<file path="src/rtl/fir_pkg.sv">
`default_nettype none
// ============================================================================
//  Module      : fir_pkg
//  Description : Shared types and constants for the FIR sequencer slice.
//  Revision    : 1.0  initial release
// ============================================================================
package fir_pkg;

    // Default coefficient/sample memory depth.
    localparam int MAX_TAPS_DFLT = 64;

    // Bit position of the coefficient index inside the core address bus.
    localparam int TAP_LSB = 8;

    // Sample memory {CEN,WEN} encodings, active-low.
    localparam logic [1:0] DLOAD_IDLE = 2'b11;
    localparam logic [1:0] DLOAD_RD   = 2'b01;
    localparam logic [1:0] DLOAD_WR   = 2'b00;

    // Sequencer states.
    typedef enum logic [2:0] {
        ST_IDLE   = 3'd0,
        ST_COEF   = 3'd1,
        ST_CLEAR  = 3'd2,
        ST_WAIT   = 3'd3,
        ST_MAC    = 3'd4,
        ST_DRAIN  = 3'd5,
        ST_RESULT = 3'd6
    } state_t;

    // A tap count is usable when it is non-zero and fits the memories.
    function automatic logic ntaps_legal(input logic [6:0] n, input int max_taps);
        return (n != 7'd0) && (int'(n) <= max_taps);
    endfunction

endpackage
`default_nettype wire

</file>
<file path="src/rtl/fir_ring_ptr.sv">
`default_nettype none
// ============================================================================
//  Module      : fir_ring_ptr
//  Description : Modular pointer over 0..i_max with load, increment and
//                decrement. Increment wraps i_max->0, decrement wraps 0->i_max.
//                Priority: load, then inc, then dec.
//  Revision    : 1.0  initial release
// ============================================================================
module fir_ring_ptr #(
    parameter int PW = 6
) (
    input  logic          i_clk,
    input  logic          i_reset,
    input  logic          i_load,
    input  logic [PW-1:0] i_load_val,
    input  logic          i_inc,
    input  logic          i_dec,
    input  logic [PW-1:0] i_max,
    output logic [PW-1:0] o_ptr
);

    logic [PW-1:0] r_ptr;

    // Pointer register with run-time wrap bound.
    always_ff @(posedge i_clk or posedge i_reset) begin
        if (i_reset) begin
            r_ptr <= '0;
        end else if (i_load) begin
            r_ptr <= i_load_val;
        end else if (i_inc) begin
            r_ptr <= (r_ptr == i_max) ? '0 : r_ptr + 1'b1;
        end else if (i_dec) begin
            r_ptr <= (r_ptr == '0) ? i_max : r_ptr - 1'b1;
        end
    end

    assign o_ptr = r_ptr;

endmodule
`default_nettype wire

</file>
<file path="src/rtl/fir_seq_ctrl.sv">
`default_nettype none
// ============================================================================
//  Module      : fir_seq_ctrl
//  Description : Sequencer for a time-multiplexed FIR core. Loads the
//                coefficients, zero-fills sample history, then for every
//                input sample writes it to the circular sample memory and
//                runs NTAPS read/multiply/accumulate cycles before offering
//                the result on a valid/ready port.
//  Revision    : 1.0  initial release
// ============================================================================
module fir_seq_ctrl
    import fir_pkg::*;
#(
    parameter int MAX_TAPS = MAX_TAPS_DFLT,
    parameter int AW       = 14,
    parameter int MUL_LAT  = 1
) (
    input  logic          i_clk,
    input  logic          i_reset,
    input  logic          i_cfg_start,
    input  logic [6:0]    i_cfg_ntaps,
    input  logic          i_cfg_abort,
    input  logic          i_coef_valid,
    output logic          o_coef_ready,
    input  logic          i_smp_valid,
    output logic          o_smp_ready,
    output logic          o_res_valid,
    input  logic          i_res_ready,
    output logic [AW-1:0] o_addr,
    output logic [1:0]    o_dload,
    output logic          o_cload,
    output logic          o_zero_din,
    output logic          o_mul_en,
    output logic          o_acc_en,
    output logic          o_acc_clr,
    output logic          o_busy,
    output logic          o_err
);

    localparam int PW = $clog2(MAX_TAPS);

    // State and counters. r_cnt serves as cidx, zidx, tap and drain count.
    state_t        r_state, w_state_nxt;
    logic [PW-1:0] r_nm1,   w_nm1_nxt;
    logic [PW-1:0] r_cnt,   w_cnt_nxt;

    // Registered core-facing and handshake outputs.
    logic [1:0]    r_dload,     w_dload_nxt;
    logic [AW-1:0] r_addr,      w_addr_nxt;
    logic          r_zero_din,  w_zero_nxt;
    logic          r_mul_en,    w_mul_nxt;
    logic          r_mul_first, w_first_nxt;
    logic          r_coef_rdy,  w_coef_rdy_nxt;
    logic          r_smp_rdy,   w_smp_rdy_nxt;
    logic          r_res_vld,   w_res_vld_nxt;
    logic          r_busy;
    logic          r_err,       w_err_nxt;

    // acc_en/acc_clr trail mul_en by the multiplier latency.
    logic [MUL_LAT-1:0] r_acc_dly;
    logic [MUL_LAT-1:0] r_clr_dly;

    // Pointer controls.
    logic          w_wp_load, w_wp_inc, w_rp_load, w_rp_dec;
    logic [PW-1:0] w_wptr, w_rptr;

    fir_ring_ptr #(.PW(PW)) u_wptr (
        .i_clk      (i_clk),
        .i_reset    (i_reset),
        .i_load     (w_wp_load),
        .i_load_val ('0),
        .i_inc      (w_wp_inc),
        .i_dec      (1'b0),
        .i_max      (r_nm1),
        .o_ptr      (w_wptr)
    );

    fir_ring_ptr #(.PW(PW)) u_rptr (
        .i_clk      (i_clk),
        .i_reset    (i_reset),
        .i_load     (w_rp_load),
        .i_load_val (w_wptr),
        .i_inc      (1'b0),
        .i_dec      (w_rp_dec),
        .i_max      (r_nm1),
        .o_ptr      (w_rptr)
    );

    // Next-state and next-output decode. Core commands issued on an edge
    // appear on the outputs for the following cycle, so the sample write
    // shows during the first MAC cycle and each read one cycle after its
    // tap is sequenced; DRAIN holds MUL_LAT+1 cycles so the last acc_en
    // lands just before res_valid.
    always_comb begin
        w_state_nxt    = r_state;
        w_nm1_nxt      = r_nm1;
        w_cnt_nxt      = r_cnt;
        w_dload_nxt    = DLOAD_IDLE;
        w_addr_nxt     = '0;
        w_zero_nxt     = 1'b0;
        w_mul_nxt      = 1'b0;
        w_first_nxt    = 1'b0;
        w_coef_rdy_nxt = 1'b0;
        w_smp_rdy_nxt  = 1'b0;
        w_res_vld_nxt  = 1'b0;
        w_err_nxt      = 1'b0;
        w_wp_load      = 1'b0;
        w_wp_inc       = 1'b0;
        w_rp_load      = 1'b0;
        w_rp_dec       = 1'b0;

        case (r_state)
            ST_IDLE: begin
                if (i_cfg_start) begin
                    if (ntaps_legal(i_cfg_ntaps, MAX_TAPS)) begin
                        w_nm1_nxt      = PW'(i_cfg_ntaps - 7'd1);
                        w_cnt_nxt      = '0;
                        w_state_nxt    = ST_COEF;
                        w_coef_rdy_nxt = 1'b1;
                    end else begin
                        w_err_nxt = 1'b1;
                    end
                end
            end
            ST_COEF: begin
                if (i_coef_valid) begin
                    if (r_cnt == r_nm1) begin
                        w_cnt_nxt   = '0;
                        w_state_nxt = ST_CLEAR;
                        w_dload_nxt = DLOAD_WR;
                        w_zero_nxt  = 1'b1;
                    end else begin
                        w_cnt_nxt              = r_cnt + 1'b1;
                        w_coef_rdy_nxt         = 1'b1;
                        w_addr_nxt[PW-1:0]     = r_cnt + 1'b1;
                    end
                end else begin
                    w_coef_rdy_nxt     = 1'b1;
                    w_addr_nxt[PW-1:0] = r_cnt;
                end
            end
            ST_CLEAR: begin
                if (r_cnt == r_nm1) begin
                    w_state_nxt   = ST_WAIT;
                    w_wp_load     = 1'b1;
                    w_smp_rdy_nxt = 1'b1;
                end else begin
                    w_cnt_nxt          = r_cnt + 1'b1;
                    w_dload_nxt        = DLOAD_WR;
                    w_zero_nxt         = 1'b1;
                    w_addr_nxt[PW-1:0] = r_cnt + 1'b1;
                end
            end
            ST_WAIT: begin
                if (i_smp_valid) begin
                    w_state_nxt        = ST_MAC;
                    w_rp_load          = 1'b1;
                    w_cnt_nxt          = '0;
                    w_dload_nxt        = DLOAD_WR;
                    w_addr_nxt[PW-1:0] = w_wptr;
                end else begin
                    w_smp_rdy_nxt = 1'b1;
                end
            end
            ST_MAC: begin
                w_dload_nxt                = DLOAD_RD;
                w_addr_nxt[PW-1:0]         = w_rptr;
                w_addr_nxt[TAP_LSB +: PW]  = r_cnt;
                w_mul_nxt                  = 1'b1;
                w_first_nxt                = (r_cnt == '0);
                w_rp_dec                   = 1'b1;
                if (r_cnt == r_nm1) begin
                    w_cnt_nxt   = '0;
                    w_state_nxt = ST_DRAIN;
                end else begin
                    w_cnt_nxt = r_cnt + 1'b1;
                end
            end
            ST_DRAIN: begin
                if (r_cnt == PW'(MUL_LAT)) begin
                    w_state_nxt   = ST_RESULT;
                    w_res_vld_nxt = 1'b1;
                end else begin
                    w_cnt_nxt = r_cnt + 1'b1;
                end
            end
            ST_RESULT: begin
                if (i_res_ready) begin
                    w_state_nxt   = ST_WAIT;
                    w_wp_inc      = 1'b1;
                    w_smp_rdy_nxt = 1'b1;
                end else begin
                    w_res_vld_nxt = 1'b1;
                end
            end
            default: begin
                w_state_nxt = ST_IDLE;
            end
        endcase

        // Abort wins over every transition and silences the core.
        if (i_cfg_abort) begin
            w_state_nxt    = ST_IDLE;
            w_dload_nxt    = DLOAD_IDLE;
            w_addr_nxt     = '0;
            w_zero_nxt     = 1'b0;
            w_mul_nxt      = 1'b0;
            w_first_nxt    = 1'b0;
            w_coef_rdy_nxt = 1'b0;
            w_smp_rdy_nxt  = 1'b0;
            w_res_vld_nxt  = 1'b0;
            w_err_nxt      = 1'b0;
            w_wp_load      = 1'b0;
            w_wp_inc       = 1'b0;
            w_rp_load      = 1'b0;
            w_rp_dec       = 1'b0;
        end
    end

    // State, counters and registered outputs.
    always_ff @(posedge i_clk or posedge i_reset) begin
        if (i_reset) begin
            r_state     <= ST_IDLE;
            r_nm1       <= '0;
            r_cnt       <= '0;
            r_dload     <= DLOAD_IDLE;
            r_addr      <= '0;
            r_zero_din  <= 1'b0;
            r_mul_en    <= 1'b0;
            r_mul_first <= 1'b0;
            r_coef_rdy  <= 1'b0;
            r_smp_rdy   <= 1'b0;
            r_res_vld   <= 1'b0;
            r_busy      <= 1'b0;
            r_err       <= 1'b0;
        end else begin
            r_state     <= w_state_nxt;
            r_nm1       <= w_nm1_nxt;
            r_cnt       <= w_cnt_nxt;
            r_dload     <= w_dload_nxt;
            r_addr      <= w_addr_nxt;
            r_zero_din  <= w_zero_nxt;
            r_mul_en    <= w_mul_nxt;
            r_mul_first <= w_first_nxt;
            r_coef_rdy  <= w_coef_rdy_nxt;
            r_smp_rdy   <= w_smp_rdy_nxt;
            r_res_vld   <= w_res_vld_nxt;
            r_busy      <= (w_state_nxt != ST_IDLE);
            r_err       <= w_err_nxt;
        end
    end

    // Multiplier-latency delay line for acc_en and acc_clr; flushed on abort.
    always_ff @(posedge i_clk or posedge i_reset) begin
        if (i_reset) begin
            r_acc_dly <= '0;
            r_clr_dly <= '0;
        end else if (i_cfg_abort) begin
            r_acc_dly <= '0;
            r_clr_dly <= '0;
        end else begin
            r_acc_dly[0] <= r_mul_en;
            r_clr_dly[0] <= r_mul_en & r_mul_first;
            for (int i = 1; i < MUL_LAT; i++) begin
                r_acc_dly[i] <= r_acc_dly[i-1];
                r_clr_dly[i] <= r_clr_dly[i-1];
            end
        end
    end

    assign o_cload      = i_coef_valid && (r_state == ST_COEF);
    assign o_coef_ready = r_coef_rdy;
    assign o_smp_ready  = r_smp_rdy;
    assign o_res_valid  = r_res_vld;
    assign o_addr       = r_addr;
    assign o_dload      = r_dload;
    assign o_zero_din   = r_zero_din;
    assign o_mul_en     = r_mul_en;
    assign o_acc_en     = r_acc_dly[MUL_LAT-1];
    assign o_acc_clr    = r_clr_dly[MUL_LAT-1];
    assign o_busy       = r_busy;
    assign o_err        = r_err;

endmodule
`default_nettype wire
</file>
<file path="config.mk">
export PLATFORM = asap7
export DESIGN_NAME = fir_seq_ctrl
export DESIGN_NICKNAME = d
export VERILOG_FILES = /design/src/rtl/fir_pkg.sv /design/src/rtl/fir_ring_ptr.sv /design/src/rtl/fir_seq_ctrl.sv
export SDC_FILE = /design/constraint.sdc
export NUM_CORES = 1
export LEC_CHECK = 0
export BUFFER_PORTS_ARGS = -buffer_cell BUFx3_ASAP7_75t_R
export CORE_MARGIN = 1
export CORE_UTILIZATION = 55
export CORNER = TC
export CTS_BUF_LIST = BUFx4_ASAP7_75t_R
export DETAILED_ROUTE_END_ITERATION = 8
export GPL_TIMING_DRIVEN = 0
export PLACE_DENSITY = 0.79
export SLEW_MARGIN = 20
export SYNTH_ARGS = -nofsm -noshare
export SYNTH_HDL_FRONTEND = slang
export SYNTH_SLANG_ARGS = --single-unit
</file>
<file path="constraint.sdc">
# times in ps, capacitances in fF
create_clock -name i_clk -period 300 [get_ports i_clk]
set_clock_uncertainty 15 [all_clocks]
set_input_delay 30 -clock i_clk [delete_from_list [all_inputs] [get_ports i_clk]]
set_output_delay 30 -clock i_clk [all_outputs]
set_load 2 [all_outputs]
</file>
==> run summary, run 1 <==
status = complete, but fails checks
failing checks = setup timing
WP data required = 330 ps
WL final = 1.16 mm
Hold Fails Final Rpt = 0
DRT iter0 DRCs = 116
worst-case clock buffer depth = 2
DR vias/cell = 6.83
Syn Std Cell Area = 53.8 µm²
#FFs+latches synth = 51
Pins Over Slew Limit = 0
root buffer cell = BUFx4
largest area contributor in the netlist = DFFASRHQNx1
WS Path Type = register to register
Die Area = 141 µm²
Buffers on Ports = 36
H-tree levels = 2
Pleak = 59.6 nW
vias in the first global route = 3649
Routed WL per cell = 1.90 µm
R2R Path Start = r_state[0]$_DFF_PP0_
GP Congestion = 0.573
Skew-Pair Late Insertion Delay = 62 ps
Slew @ Worst Pin = 70.2 ps
Final ANT Viol Nets = 0
global-route wire length before repair = 1.79 mm
Placement Cell Area = 61.9 µm²
hold crit path type = primary input to register
total chip power = 0.000535 W
Fillers = 464
total negative slack = -114 ps
clock transition at the registers of the reported paths = 35 ps
max cap viols = 0
hpwl dp = 834 µm
CP Launch Type = register
endpoints failing setup = 11
DRC errors left = 0
CTS tree = done
yosys warns = 1
CTS Buf Count = 5
area of the core = 95.5 µm²
Slowest-stage cell, CP = DFFASRHQNx1
slowest cell delay on critical path = 68 ps
CP Launch Point = r_state[0]$_DFF_PP0_
DR pass1 iterations = 3
Layout area overhead = 28.3%
via count = 4184
Setup crit end kind = register
ANT cells = 0
largest net degree at the start of global routing = 27
fin nets = 554
fraction of registers with async set/reset = 1.00
area of the multi-input gates = 31.0 µm²
grt ovf = 0
Yosys top cell area share = 0.360
Max Freq = 3200 MHz
period utilization = 1.04
min cycle time layout = 312 ps
Netlist cell types = 40
Top Ports = 40
Top FF cell, synth = DFFASRHQNx1
critical-path cell list = BUFx3, INVx2, BUFx3, OR3x2, OR3x1, BUFx6f, NAND3x2, OA31x2
Die X = 11.9 µm
sequential area share after synthesis = 0.360
row count = 36
Slew Limit Headroom = 0.780
share of cells above drive strength 1 = 0.492
total clock sinks = 51
Crit Path Max Fanout = 6
RSZ-0062 raised after global routing = true
Initial Utilization = 0.563
hold wc startpoint = i_cfg_ntaps[5]
Chip Height = 11.9 µm
most used cell, CP = BUFx3
Syn Area/Cell = 0.139 µm²
Post-Synthesis Cells = 388
FF+latch area = 19.3 µm²
final worst slack = -12.3 ps
Pwr Density = 7760 mW/mm²
synth top area cells = DFFASRHQNx1 36%, OA21x2 6.3%, INVx1 4.6%, XNOR2x2 3.9%, AND2x2 3.7%
Global Route Usage Sum = 0.0993
fin area = 69.0 µm²
Worst Path Arrival = 342 ps
IR drop worst, VDD = 3.05 mV
critical path, delay by kind of cell, from the launching register on:
kind            cells  cell delay [ps]
simple gates        3              101
compound gates      1               37
buf+inv             4               72
flops               1               68
worst paths after layout:
check	slack [ps]	cells after the start	to
max in group asynchronous	229	5	o_dload[1]$_DFF_PP1_
min in group asynchronous	7	5	u_wptr.o_ptr[0]$_DFFE_PP0P_
hold reg to reg	38	2	o_acc_clr$_DFF_PP0_
hold / removal	0.6	4	o_err$_DFF_PP0_
setup reg to reg	-12	8	r_cnt[3]$_DFFE_PP0P_
setup / recovery	-12	8	r_cnt[3]$_DFFE_PP0P_
metal layers:
| layer | wire [µm] | track usage | up-vias |
|---|---|---|---|
| M7 | 0 | 0 | - |
| M6 | 0 | 0 | 0 |
| M5 | 23 | 0.0168 | 0 |
| M4 | 138 | 0.0228 | 24 |
| M3 | 593 | 0.206 | 293 |
| M2 | 409 | 0.239 | 2280 |
| M1 | - | - | 1587 |
synthesized netlist by cell type, drive strengths merged (8+ instances only):
cell type	instances
AO21	10
AOI21	10
AND2	23
OA211	12
BUF	20
OA21	33
XNOR2	13
OR3	15
OR2	8
XOR2	12
DFFASRHQN	51
AND3	20
NOR2	17
NAND2	20
INV	56
flip-flops by register name, indices dropped and copies added, names as in the netlist:
| register | count |
|---|---|
| o_addr | 12 |
| r_cnt | 6 |
| r_nm1 | 6 |
| u_rptr.o_ptr | 6 |
| u_wptr.o_ptr | 6 |
| r_state | 3 |
| o_dload | 2 |
| o_acc_clr | 1 |
| o_acc_en | 1 |
| o_busy | 1 |
| o_coef_ready | 1 |
| o_err | 1 |
| o_mul_en | 1 |
| o_res_valid | 1 |
| o_smp_ready | 1 |
| o_zero_din | 1 |
| r_mul_first | 1 |
area by class of cell:
class / count / share of cell area
Timing Repair Buffer: 95 / 0.125
Inverter: 56 / 0.0366
Clock buffer: 5 / 0.00740
Multi-Input combinational cell: 259 / 0.449
Tie cell: 53 / 0.0336
Clock inverter: 3 / 0.00803
Sequential cell: 51 / 0.280
Tap cell: 72 / 0.0304
Buffer: 19 / 0.0292
placed cells by master (no fill, tap or decap), types with 11 or more instances in the layout:
master / instances
AND2x2: 23
AND3x1: 19
BUFx2: 21
BUFx3: 81
DFFASRHQNx1: 51
INVx1: 51
NAND2x1: 17
NOR2x1: 15
OA211x2: 12
OA21x2: 33
OR3x1: 12
TIEHIx1: 51
XNOR2x2: 13
XOR2x2: 11
through the flow:
stage               setup WS [ps]  hold WS (ps)  utilization  std cells
CTS                         -9.90         0.938        0.699        591
global placement            -31.3          41.5        0.641        547
global route                -16.9         0.108        0.722        613
finish                      -12.3         0.623        0.722        613
floorplan                   -8.20          20.2            -        439
detailed placement          -30.0          21.5        0.648        549
cell families after synthesis:
family	after synthesis	synth area share
compound gates	112	0.274
xor+xnor	25	0.0749
buf+inv	76	0.0759
flops	51	0.360
other cells	2	0.00163
simple gates	122	0.213
where the power goes:
| group | switching [W] | total, W | internal [W] | leakage (nW) |
|---|---|---|---|---|
| combinational | 0.000114 | 0.000246 | 0.000132 | 50.4 |
| sequential | 0.0000181 | 0.000175 | 0.000157 | 8.11 |
| clock | 0.0000757 | 0.000114 | 0.0000381 | 1.03 |
repair_timing:
item,4_1_cts,5_1_grt
resized for setup,23,8
hold buffers,12,0
setup buffers,23,21
setup endpoints to repair,32,30
gates cloned,0,1
hold endpoints to repair,55,0
pin swaps,19,14
(Power assumes the default switching activity.)
==> inputs of run 2 (changes only) <==
- CORE_MARGIN: 1 -> 2.5
- CORE_UTILIZATION: 55 -> 40
- PLACE_DENSITY: 0.79 -> unset
==> run summary, run 2 (synthesis results as in run 1) <==
status = complete, but fails checks
failing checks = setup timing
period utilization = 1.04 (about the same)
global-route wire length before repair = 2.01 mm (+12%)
worst-case clock buffer depth = 2 (unchanged)
DP Worst Slack = -38.4 ps (-8.44 ps)
RSZ-0062 raised after global routing = true
DR vias/cell = 6.66 (-2.5%)
Chip Height = 16.6 µm (+40%)
most frequent cells in the layout = 76 x BUFx3, 51 x INVx1, 51 x DFFASRHQNx1, 51 x TIEHIx1, 33 x OA21x2
Pwr Density = 7630 mW/mm² (-1.6%)
max cap viols = 0 (unchanged)
Setup crit end kind = register
final worst slack = -12.2 ps (+0.140 ps)
Layout area overhead = 30.4%
Max Freq = 3200 MHz (about the same)
Top Ports = 40 (unchanged)
root buffer cell = BUFx4
Placement Cell Area = 62.2 µm² (+0.57%)
DRC errors left = 0 (unchanged)
setup slack, reg-to-reg = -12 ps (about the same)
CP Launch Point = r_cnt[0]$_DFFE_PP0P_
WP data required = 330 ps (about the same)
endpoints failing setup = 17 (+6)
total clock sinks = 51 (unchanged)
share of cells above drive strength 1 = 0.500 (+0.00832)
Worst Path Arrival = 342 ps (about the same)
Buffers on Ports = 36 (unchanged)
CTS tree = done
Global Route Usage Sum = 0.0564 (-0.0429)
CP Depth = 6 (-2)
grt ovf = 0 (unchanged)
critical-path cell list = BUFx3, XNOR2x2, AND4x2, AO22x2, AND5x2, AO221x2
DR pass1 iterations = 4 (+1)
row count = 42 (+17%)
clock transition at the registers of the reported paths = 32 ps (-2 ps)
Crit Path Max Fanout = 6 (unchanged)
DRT iter0 DRCs = 110 (-5.2%)
Worst Setup EP = u_wptr.o_ptr[1]$_DFFE_PP0P_
WL final = 1.31 mm (+13%)
min cycle time layout = 312 ps (-0.140 ps)
worst path bufs/invs = 1 (-3)
WS Path Type = register to register
critical path's top delay family = simple AND/OR/NAND/NOR gates
Hold Fails Final Rpt = 0 (unchanged)
Slew Limit Headroom = 0.767 (-0.0138)
slowest cell delay on critical path = 80 ps (+12 ps)
hpwl dp = 939 µm (+13%)
Pleak = 60.8 nW (+2.0%)
Die X = 16.6 µm (+40%)
Skew-Pair Late Insertion Delay = 62 ps (about the same)
CTS Buf Count = 5 (unchanged)
CP Launch Type = register
Final ANT Viol Nets = 0 (unchanged)
Slowest-stage cell, CP = DFFASRHQNx1
cell count of the worst reg-to-reg path = 6 (-2)
total negative slack = -157 ps (-43.1 ps)
Slew @ Worst Pin = 74.7 ps (+4.41 ps)
H-tree levels = 2 (unchanged)
Pins Over Slew Limit = 0 (unchanged)
area of the core = 130 µm² (+37%)
Routed WL per cell = 2.09 µm (+10%)
ANT cells = 0 (unchanged)
Die Area = 275 µm² (+95%)
fin area = 70.1 µm² (+1.6%)
Initial Utilization = 0.412 (-0.151)
GP Congestion = 0.583 (+1.8%)
reg2reg end = u_wptr.o_ptr[1]$_DFFE_PP0P_
vias in the first global route = 3723 (+2.0%)
via count = 4180 (-0.096%)
largest net degree at the start of global routing = 26 (-3.7%)
fin nets = 557 (+0.54%)
IR drop worst, VDD = 2.96 mV (-2.9%)
R2R Path Start = r_cnt[0]$_DFFE_PP0P_
most common cell after layout, fill and taps aside = BUFx3
max reg flops = 12 (unchanged)
hold crit path type = primary input to register
-- run 2: cell count changes in the layout (fill, tap and decap cells not counted), moves of 2 or more --
cell and delta:
BUFx3 -5, BUFx6f +4, NAND2x2 +3, BUFx2 +2, INVx5 -2, NAND2x1 -2
-- run 2: tightest hold or removal path, stage by stage --
cell and delay [ps]:
BUFx3 16, INVx1 7, AO21x1 13, AND3x1 24
AOI21x1 8
-- run 2: worst min path at each step --
stage                             endpoint  slack, ps      startpoint  cells after the start
6_report              r_nm1[4]$_DFFE_PP0P_          4  i_cfg_ntaps[4]                      5
5_1_grt                o_acc_clr$_DFF_PP0_          6     i_cfg_abort                      4
4_1_cts               r_nm1[4]$_DFFE_PP0P_          3  i_cfg_ntaps[4]                      5
3_5_place_dp   u_wptr.o_ptr[2]$_DFFE_PP0P_         22         i_reset                      2
3_3_place_gp               o_err$_DFF_PP0_         42  i_cfg_ntaps[6]                      3
2_1_floorplan              o_err$_DFF_PP0_         20  i_cfg_ntaps[6]                      2
-- run 2: timing repair --
action                     in CTS  in global routing
hold buffers                   14                  0
setup buffers                  34                 10
resized for setup              28                 10
cloned                          1                  1
hold endpoints to repair       57                  0
setup endpoints to repair      39                 32
pin swaps                      18                 12
-- run 2: layer usage --
metal	part of all wire	vias up	global-route usage	routed length, µm
M1	-	1594	-	-
M2	0.40	2334	0.130	524
M3	0.48	228	0.111	624
M4	0.10	24	0.0205	135
M5	0.021	0	0.0111	28
M6	0	0	0	0
M7	0	-	0	0
-- run 2: area by class of cell --
| cell class | instances | area (µm²) |
|---|---|---|
| Multi-Input combinational cell | 260 | 31.4 |
| Timing Repair Buffer | 97 | 8.97 |
| Buffer | 19 | 2.10 |
| Clock buffer | 5 | 0.510 |
| Sequential cell | 51 | 19.3 |
| Inverter | 56 | 2.52 |
| Clock inverter | 3 | 0.481 |
| Tap cell | 84 | 2.45 |
| Tie cell | 53 | 2.32 |
| Fill cell | 695 | 60.3 |
-- run 2: per-stage QoR --
stage | utilization | total power (W) | hold slack [ps] | instances
after global placement | 0.473 | 0.000379 | 41.7 | 559
after global routing | 0.538 | 0.000555 | 5.61 | 628
after detailed placement | 0.477 | 0.000383 | 21.6 | 561
final | 0.538 | 0.000535 | 4.28 | 628
after floorplan | - | 0.000350 | 20.2 | 439
after CTS | 0.525 | 0.000527 | 2.89 | 617
-- run 2: power by group --
part | internal [W] | leakage [nW] | switching (W) | total, W
registers | 0.000157 | 8.11 | 0.0000183 | 0.000176
clock network | 0.0000361 | 0.918 | 0.0000726 | 0.000109
logic | 0.000136 | 51.7 | 0.000115 | 0.000251
==> inputs of run 3 (changes only) <==
- ABC_AREA: unset -> 1
==> run summary, run 3 <==
grt ovf = 0 (unchanged)
H-tree levels = 2 (unchanged)
min cycle time layout = 297 ps (-15.2 ps)
Placement Cell Area = 63.0 µm² (+1.2%)
clock transition at the registers of the reported paths = 33 ps (about the same)
DRC errors left = 0 (unchanged)
top-count cell post-synth = INVx1
status = finished clean
Initial Utilization = 0.415 (+0.00249)
max reg flops = 12 (unchanged)
Slowest-stage cell, CP = DFFASRHQNx1
vias in the first global route = 3385 (-9.1%)
Global Route Usage Sum = 0.0509 (-0.00555)
most common cell after layout, fill and taps aside = INVx1
Netlist cell types = 35 (-13%)
cell count of the worst reg-to-reg path = 9 (+3)
Slew @ Worst Pin = 73.0 ps (-1.66 ps)
Hold Fails Final Rpt = 0 (unchanged)
reg2reg end = r_cnt[0]$_DFFE_PP0P_
IR drop worst, VDD = 3.20 mV (+8.1%)
RSZ-0062 raised after global routing = true
Buffers on Ports = 35 (-2.8%)
CP Launch Type = register
Fillers = 714 (+2.7%)
period utilization = 0.990 (-0.0507)
ANT cells = 0 (unchanged)
Layout area overhead = 25.9%
yosys warns = 1 (unchanged)
row count = 42 (unchanged)
Max Freq = 3370 MHz (+5.1%)
Die X = 16.7 µm (+0.54%)
fin nets = 580 (+4.1%)
Top FF cell, synth = DFFASRHQNx1
fraction of registers with async set/reset = 1.00 (unchanged)
Top Ports = 40 (unchanged)
sequential area share after synthesis = 0.354 (-0.00548)
slowest cell delay on critical path = 66 ps (-14 ps)
Pwr Density = 7190 mW/mm² (-5.8%)
GP Congestion = 0.583 (about the same)
WS Path Type = register to register
DR pass1 iterations = 4 (unchanged)
Yosys top cell area share = 0.354 (-0.00548)
max cap viols = 0 (unchanged)
WL final = 1.17 mm (-11%)
total clock sinks = 51 (unchanged)
root buffer cell = BUFx4
WP data required = 333 ps (+3 ps)
Pleak = 58.5 nW (-3.7%)
Final ANT Viol Nets = 0 (unchanged)
setup slack, reg-to-reg = 3 ps (+15 ps)
DR vias/cell = 5.98 (-10%)
Syn Area/Cell = 0.131 µm² (-5.3%)
Commonest cells post-synth = 75 x INVx1, 51 x DFFASRHQNx1, 40 x OAI21x1, 39 x NOR2x1, 34 x NAND2x1
critical-path cell list = BUFx6f, XOR2x1, NOR2x2, NAND3x2, NOR2x2, NOR2x2, NAND2x2, INVx3, AOI21x1
R2R Path Start = r_cnt[4]$_DFFE_PP0P_
CTS tree = done
most frequent cells in the layout = 71 x INVx1, 69 x BUFx3, 51 x DFFASRHQNx1, 51 x TIEHIx1, 40 x OAI21x1
share of cells above drive strength 1 = 0.344 (-0.156)
largest area contributor in the netlist = DFFASRHQNx1
DRT iter0 DRCs = 73 (-34%)
synth top area cells = DFFASRHQNx1 35%, OAI21x1 8.5%, NOR2x1 6.3%, AOI21x1 6.2%, INVx1 6.0%
global-route wire length before repair = 1.81 mm (-10%)
Skew-Pair Late Insertion Delay = 63 ps (about the same)
via count = 3890 (-6.9%)
Syn Std Cell Area = 54.6 µm² (+1.5%)
Die Area = 278 µm² (+1.1%)
area of the core = 132 µm² (+0.94%)
endpoints failing setup = 0 (-17)
worst-case clock buffer depth = 2 (unchanged)
Worst Setup EP = r_cnt[0]$_DFFE_PP0P_
CTS Buf Count = 5 (unchanged)
Crit Path Max Fanout = 6 (unchanged)
Routed WL per cell = 1.79 µm (-14%)
Worst Path Arrival = 330 ps (-12 ps)
CP Launch Point = r_cnt[4]$_DFFE_PP0P_
Chip Height = 16.7 µm (+0.54%)
hold crit path type = primary input to register
most used cell, CP = NOR2x2
Hold Path Depth = 4 (-1)
#FFs+latches synth = 51 (unchanged)
Setup crit end kind = register
Post-Synthesis Cells = 416 (+7.2%)
Pins Over Slew Limit = 0 (unchanged)
hpwl dp = 944 µm (+0.58%)
total chip power = 0.000494 W (-7.6%)
Slew Limit Headroom = 0.772 (+0.00517)
fin area = 68.7 µm² (-2.0%)
largest net degree at the start of global routing = 27 (+3.8%)
## run 3: changes by cell type after synthesis, moves of 8 or more
cell     previous run  this run
OR3x1              15         5
OAI21x1             7        40
OA211x2            12         0
NAND3x1             0         8
INVx1              56        75
NAND2x1            20        34
AND2x2             23        13
AOI21x1            10        29
OR2x2               8         0
NOR2x1             17        39
OA21x2             33        11
## run 3: through the flow
step	setup TNS [ps]	hold WS (ps)	cells	worst slack, ps	util
2_1_floorplan	0	28.9	467	5.27	-
3_3_place_gp	-388	44.4	586	-23.1	0.473
3_5_place_dp	-417	18.9	588	-23.8	0.478
4_1_cts	-0.0465	3.88	628	-0.0465	0.505
5_1_grt	-12.9	3.49	651	-5.24	0.522
6_report	0	5.19	651	3.02	0.522
## run 3: how the worst min path moves through the flow
stage	start	endpoint	slack [ps]
global placement	i_cfg_abort	o_acc_en$_DFF_PP0_	44
finish	i_cfg_abort	o_mul_en$_DFF_PP0_	5
floorplan	i_cfg_ntaps[0]	r_nm1[0]$_DFFE_PP0P_	29
CTS	i_reset	u_rptr.o_ptr[1]$_DFFE_PP0P_	4
global route	i_reset	u_rptr.o_ptr[1]$_DFFE_PP0P_	3
detailed placement	i_reset	u_rptr.o_ptr[2]$_DFFE_PP0P_	19
## run 3: routing by layer
layer,up-vias,global-route usage,part of all wire,routed length [µm]
M7,-,0,0,0
M6,0,0,0,0
M5,2,0.0110,0.020,23
M4,22,0.0198,0.093,108
M3,181,0.0966,0.48,557
M2,2139,0.120,0.41,475
M1,1546,-,-,-
## run 3: worst max-delay path, delay by kind of cell, from the launching register on
kind,cells,cell delay (ps)
AOI/OAI and AO/OA,1,13
xor gates and xnor gates,1,28
buffers and inverters,2,39
DFF,1,66
and+or+nand+nor,5,117
## run 3: kinds of logic (layout without fill, tap and decap cells)
family,Yosys count,in the layout,share of synthesized area
AOI/OAI and AO/OA,104,104,0.219
xor gates and xnor gates,30,30,0.0889
buffers and inverters,98,198,0.0970
DFF,51,51,0.354
other,2,53,0.00160
and+or+nand+nor,131,131,0.240
## run 3: what timing repair did
item,CTS,global route
hold buffers,20,0
pin swaps,4,11
resized for setup,2,6
hold endpoints to repair,75,0
setup endpoints to repair,29,27
setup buffers,12,23
## run 3: area by class of cell
cell class                      count  area [µm²]  share of cell area
Multi-Input combinational cell    265        30.0               0.436
Sequential cell                    51        19.3               0.281
Timing Repair Buffer               92        8.40               0.122
Inverter                           80        3.66              0.0532
Tap cell                           84        2.45              0.0356
Tie cell                           53        2.32              0.0337
Buffer                             18        1.78              0.0259
Clock buffer                        5       0.510             0.00742
Clock inverter                      3       0.335             0.00488
## run 3: report_power, final
| part | internal [W] | total [W] | switching (W) | leakage, nW |
|---|---|---|---|---|
| logic | 0.000109 | 0.000226 | 0.000117 | 49.6 |
| clock network | 0.0000375 | 0.000112 | 0.0000750 | 1.03 |
| registers | 0.000146 | 0.000156 | 0.0000102 | 7.88 |
